**config.mk**
```make
export PLATFORM = asap7
export DESIGN_NAME = alu
export DESIGN_NICKNAME = d
export VERILOG_FILES = /design/src/rtl/alu.sv
export SDC_FILE = /design/constraint.sdc
export NUM_CORES = 1
export LEC_CHECK = 0
export BUFFER_PORTS_ARGS = -buffer_cell BUFx3_ASAP7_75t_R
export CAP_MARGIN = 20
export CORE_MARGIN = 1
export CORE_UTILIZATION = 45
export CORNER = TC
export DETAILED_ROUTE_END_ITERATION = 10
export PLACE_DENSITY = 0.75
export SLEW_MARGIN = 20
export SYNTH_ARGS = -nofsm -noshare
export SYNTH_HDL_FRONTEND = slang
export SYNTH_SLANG_ARGS = --single-unit
```
**constraint.sdc**
```tcl
# times in ps, capacitances in fF
create_clock -name clk -period 610 [get_ports clk]
set_input_delay 61 -clock clk [delete_from_list [all_inputs] [get_ports clk]]
set_output_delay 61 -clock clk [all_outputs]
set_load 1 [all_outputs]
```
**src/rtl/alu.sv**
```systemverilog
// Registered N-bit ALU: eight operations, one-cycle latency, async active-high reset.
// Defining ALU_OVF_EN adds a registered signed-overflow output ovf.
module alu #(
    parameter int N = 16
) (
    input  logic         clk,
    input  logic         rst,
    input  logic [2:0]   OPCODE,
    input  logic [N-1:0] a,
    input  logic [N-1:0] b,
    output logic [N-1:0] s,
    output logic         cOut
`ifdef ALU_OVF_EN
    ,
    output logic         ovf
`endif
);

    localparam int SW = (N > 1) ? $clog2(N) : 1;

    logic [N:0]    sum_s;
    logic [N:0]    diff_s;
    logic [SW-1:0] shamt_s;
    logic          slt_s;
    logic [N-1:0]  s_d;
    logic          c_d;
    logic [N-1:0]  s_q;
    logic          c_q;

    assign sum_s   = {1'b0, a} + {1'b0, b};
    // Extra MSB of the widened difference is the borrow; cOut reports its inverse.
    assign diff_s  = {1'b0, a} - {1'b0, b};
    assign shamt_s = b[SW-1:0];
    assign slt_s   = ($signed(a) < $signed(b));

    // Next-state result and carry selection.
    always_comb begin
        s_d = '0;
        c_d = 1'b0;
        case (OPCODE)
            3'b000: begin
                s_d = sum_s[N-1:0];
                c_d = sum_s[N];
            end
            3'b001: begin
                s_d = diff_s[N-1:0];
                c_d = ~diff_s[N];
            end
            3'b010: s_d = a & b;
            3'b011: s_d = a | b;
            3'b100: s_d = ~(a | b);
            3'b101: s_d = {{(N-1){1'b0}}, slt_s};
            3'b110: s_d = a << shamt_s;
            3'b111: s_d = a >> shamt_s;
            default: begin
                s_d = '0;
                c_d = 1'b0;
            end
        endcase
    end

    // Result and carry registers.
    always_ff @(posedge clk or posedge rst) begin
        if (rst) begin
            s_q <= '0;
            c_q <= 1'b0;
        end else begin
            s_q <= s_d;
            c_q <= c_d;
        end
    end

    assign s    = s_q;
    assign cOut = c_q;

`ifdef ALU_OVF_EN
    logic ovf_d;
    logic ovf_q;

    // Overflow: operands of compatible sign producing a result of the other sign.
    always_comb begin
        ovf_d = 1'b0;
        case (OPCODE)
            3'b000:  ovf_d = (a[N-1] == b[N-1]) && (sum_s[N-1] != a[N-1]);
            3'b001:  ovf_d = (a[N-1] != b[N-1]) && (diff_s[N-1] != a[N-1]);
            default: ovf_d = 1'b0;
        endcase
    end

    // Overflow flag register.
    always_ff @(posedge clk or posedge rst) begin
        if (rst) begin
            ovf_q <= 1'b0;
        end else begin
            ovf_q <= ovf_d;
        end
    end

    assign ovf = ovf_q;
`endif

endmodule

```
==> impl_results.md <==
* CP delay by family, top: compound AO/OA/AOI/OAI gates
* Post-synthesis register bit count at 17
* Clk pin slew, worst setup/hold paths at 18 ps
* Initial core utilization at 0.463
* Worst VDD drop at 0.700 mV
* FILL cells at 793
* Core Area at 151 µm²
* Mapped Cells at 636
* CTS Hold Bufs at 0
* CP startpoint kind: input port
* Setup_tns at 0 ps
* Final slew viol count at 0
* YS warnings at 1
* Antenna diodes at 0
* Die area at 209 µm²
* Final nets at 699
* Hold Vio Cnt, Final at 0
* FFs w/ async S/R, synth at 1.00
* # resized after CTS at 0
* DRT Pass-1 Iters at 5
* DP HPWL at 1490 µm
* Initial DRC count at 297
* Port bufs at 53
* Synth Cell Area at 69.9 µm²
* Detail Route Antenna Nets at 0
* Syn-to-layout area delta at 6.19%
* Tot Pwr at 201 µW
* Max Buffers Root-to-Sink at 2
* Slew HR at 0.376
* RSZ-0062 raised after global routing: false
* Die span in y at 14.5 µm
* Leak pwr at 0.0538 µW
* Num ports at 54
* GPL Wtd Cong at 0.680
* Status: complete, no violations
* Post-synth cell types at 47
* Setup violators final at 0
* Post-synth top area share at 0.0921
* Worst Max-Slew Pin Slew at 200 ps
* Worst Hold Class: input port to asynchronous set/reset pin
* Arr. time, crit path at 508 ps
* Largest net degree at the start of global routing at 65
* Cell Rows at 45
* Worst Path Buf+Inv at 2
* Critical path's slowest cell: XNOR2x2
* PwrDens at 2710 mW/mm²
* Delay of the slowest critical-path stage at 50 ps
* Largest cells by area after synthesis: DFFASRHQNx1 (9.2%), OA211x2 (7.2%), AO21x1 (7.1%)
* Worst slack at placement at 78.7 ps
* Fin worst setup slack at 131 ps
* GRT overflow at 0
* Setup crit end kind: flop
* Final Cell Area at 74.3 µm²
* Critical Path Most Common Cell: OA21x2
* First-pass GRT wire length at 2870 µm
* CTS buffer count at 3
* DP Area at 73.9 µm²
* CTS tree: built
* WP depth at 16
* Min Tclk post-route at 479 ps
* Vias/cell at 8.63
* H-tree levels at 1
* Dominant cell type by area after synthesis: DFFASRHQNx1
* Most used DFF post-synth: DFFASRHQNx1
* Crit Path Class: input port to flop
* Crit path required time at 639 ps
* DR WL/cell at 2.52 µm
* Peak Freq at 2090 MHz
* Crit-path max FO at 12
* GRT Util Overall at 0.105
* Top post-synthesis cells by count: INVx1 (70), AO21x1 (57), AND2x2 (48)
* DR vias at 6461
* Crit path from: a[3]
* Syn_area_per_cell at 0.110 µm²
* Die width at 14.5 µm
* Drt drc at 0
* Final Cycle Share at 0.785
* Max Cap Viol at 0
* Routed WL at 1890 µm
* Sink Count at 17
* Post CTS Setup Buffer Count at 0
* Crit-path cells: BUFx3 > XNOR2x2 > OA211x2 > OA31x2 > AOI211x1 > OA21x2 > MAJx2 > MAJx2 > FAx1 > INVx1 > OR3x1 > AO21x1 > OA21x2 > OA21x2 > OA211x2 > OAI21x1
* Vias in the first global route at 5575
* Seq/Total Area, Yosys at 0.0921
* Worst setup path end: s[15]
* Count leader, synth: INVx1
* Share of layout cells above drive strength 1 at 0.432
* Root buffer cell: BUFx4
cells by family (layout without fill, tap and decap cells):
group | after synthesis | count (layout) | synth area share
compound gates | 242 | 242 | 0.427
xor+xnor | 22 | 22 | 0.0504
fa+ha+maj | 36 | 36 | 0.0696
buf+inv | 128 | 135 | 0.110
flops | 17 | 17 | 0.0921
other cells | 1 | 17 | 0.000625
simple gates | 190 | 190 | 0.250
worst min-delay path by stage:
stage               slack [ps]  startpoint  endpoint
detailed placement          94         rst      s[8]
floorplan                   74         rst      cOut
global placement            93         rst      s[7]
finish                      38         rst      s[8]
CTS                         39         rst      s[8]
global route                42         rst      s[8]
through the flow:
stage / utilization / hold WS (ps) / cells
after CTS: 0.492 / 38.8 / 749
after global placement: 0.490 / 93.5 / 745
after floorplan: - / 74.2 / 652
after global routing: 0.492 / 42.3 / 749
after detailed placement: 0.490 / 94.2 / 745
final: 0.492 / 37.6 / 749
layer usage:
metal	share of wire	track usage	wire length (µm)	up-vias
M6	0.00053	0	1	0
M5	0.025	0.0181	47	2
M4	0.15	0.0255	289	52
M2	0.34	0.248	642	3421
M3	0.48	0.214	912	648
M1	-	-	-	2338
M7	0	0	0	-
power by group:
part           internal [µW]  leakage (µW)  switching, µW  total [µW]
clock                   10.5      0.000426           9.32        19.8
sequential              32.9       0.00290           1.37        34.2
combinational           68.3        0.0504           78.5         147
total                    112        0.0538           89.2         201
layout by cell type (no fill, tap or decap), types with 7 or more instances in the layout:
cell | netlist | layout
OR2x2 | 12 | 12
BUFx3 | 8 | 59
OA33x2 | 7 | 7
AOI211x1 | 7 | 7
INVx1 | 70 | 70
AO221x1 | 18 | 18
OR3x1 | 23 | 23
OA211x2 | 43 | 43
OA21x2 | 30 | 30
AO32x1 | 9 | 9
AOI21x1 | 16 | 16
NAND2x1 | 39 | 39
AND3x1 | 14 | 14
AOI221x1 | 8 | 8
NOR2x1 | 29 | 29
XOR2x2 | 12 | 12
OR4x1 | 10 | 10
TIEHIx1 | 1 | 17
MAJx2 | 34 | 34
XNOR2x2 | 10 | 10
AND2x2 | 48 | 48
DFFASRHQNx1 | 17 | 17
AO21x1 | 57 | 57
OAI21x1 | 15 | 15
sequential cells by signal, indices dropped and copies added, names as in the netlist:
| register | cells |
|---|---|
| s | 16 |
| cOut | 1 |
final cells by class:
| class | instances | area (µm²) | area share |
|---|---|---|---|
| clock buffers | 4 | 0.379 | 0.00510 |
| repair buffers | 59 | 5.16 | 0.0695 |
| well taps | 90 | 2.62 | 0.0353 |
| tie cells | 17 | 0.744 | 0.0100 |
| multi-input cells | 490 | 55.7 | 0.750 |
| flip-flops and latches | 17 | 6.44 | 0.0868 |
| inverters | 72 | 3.18 | 0.0428 |
(Power assumes the default switching activity.)
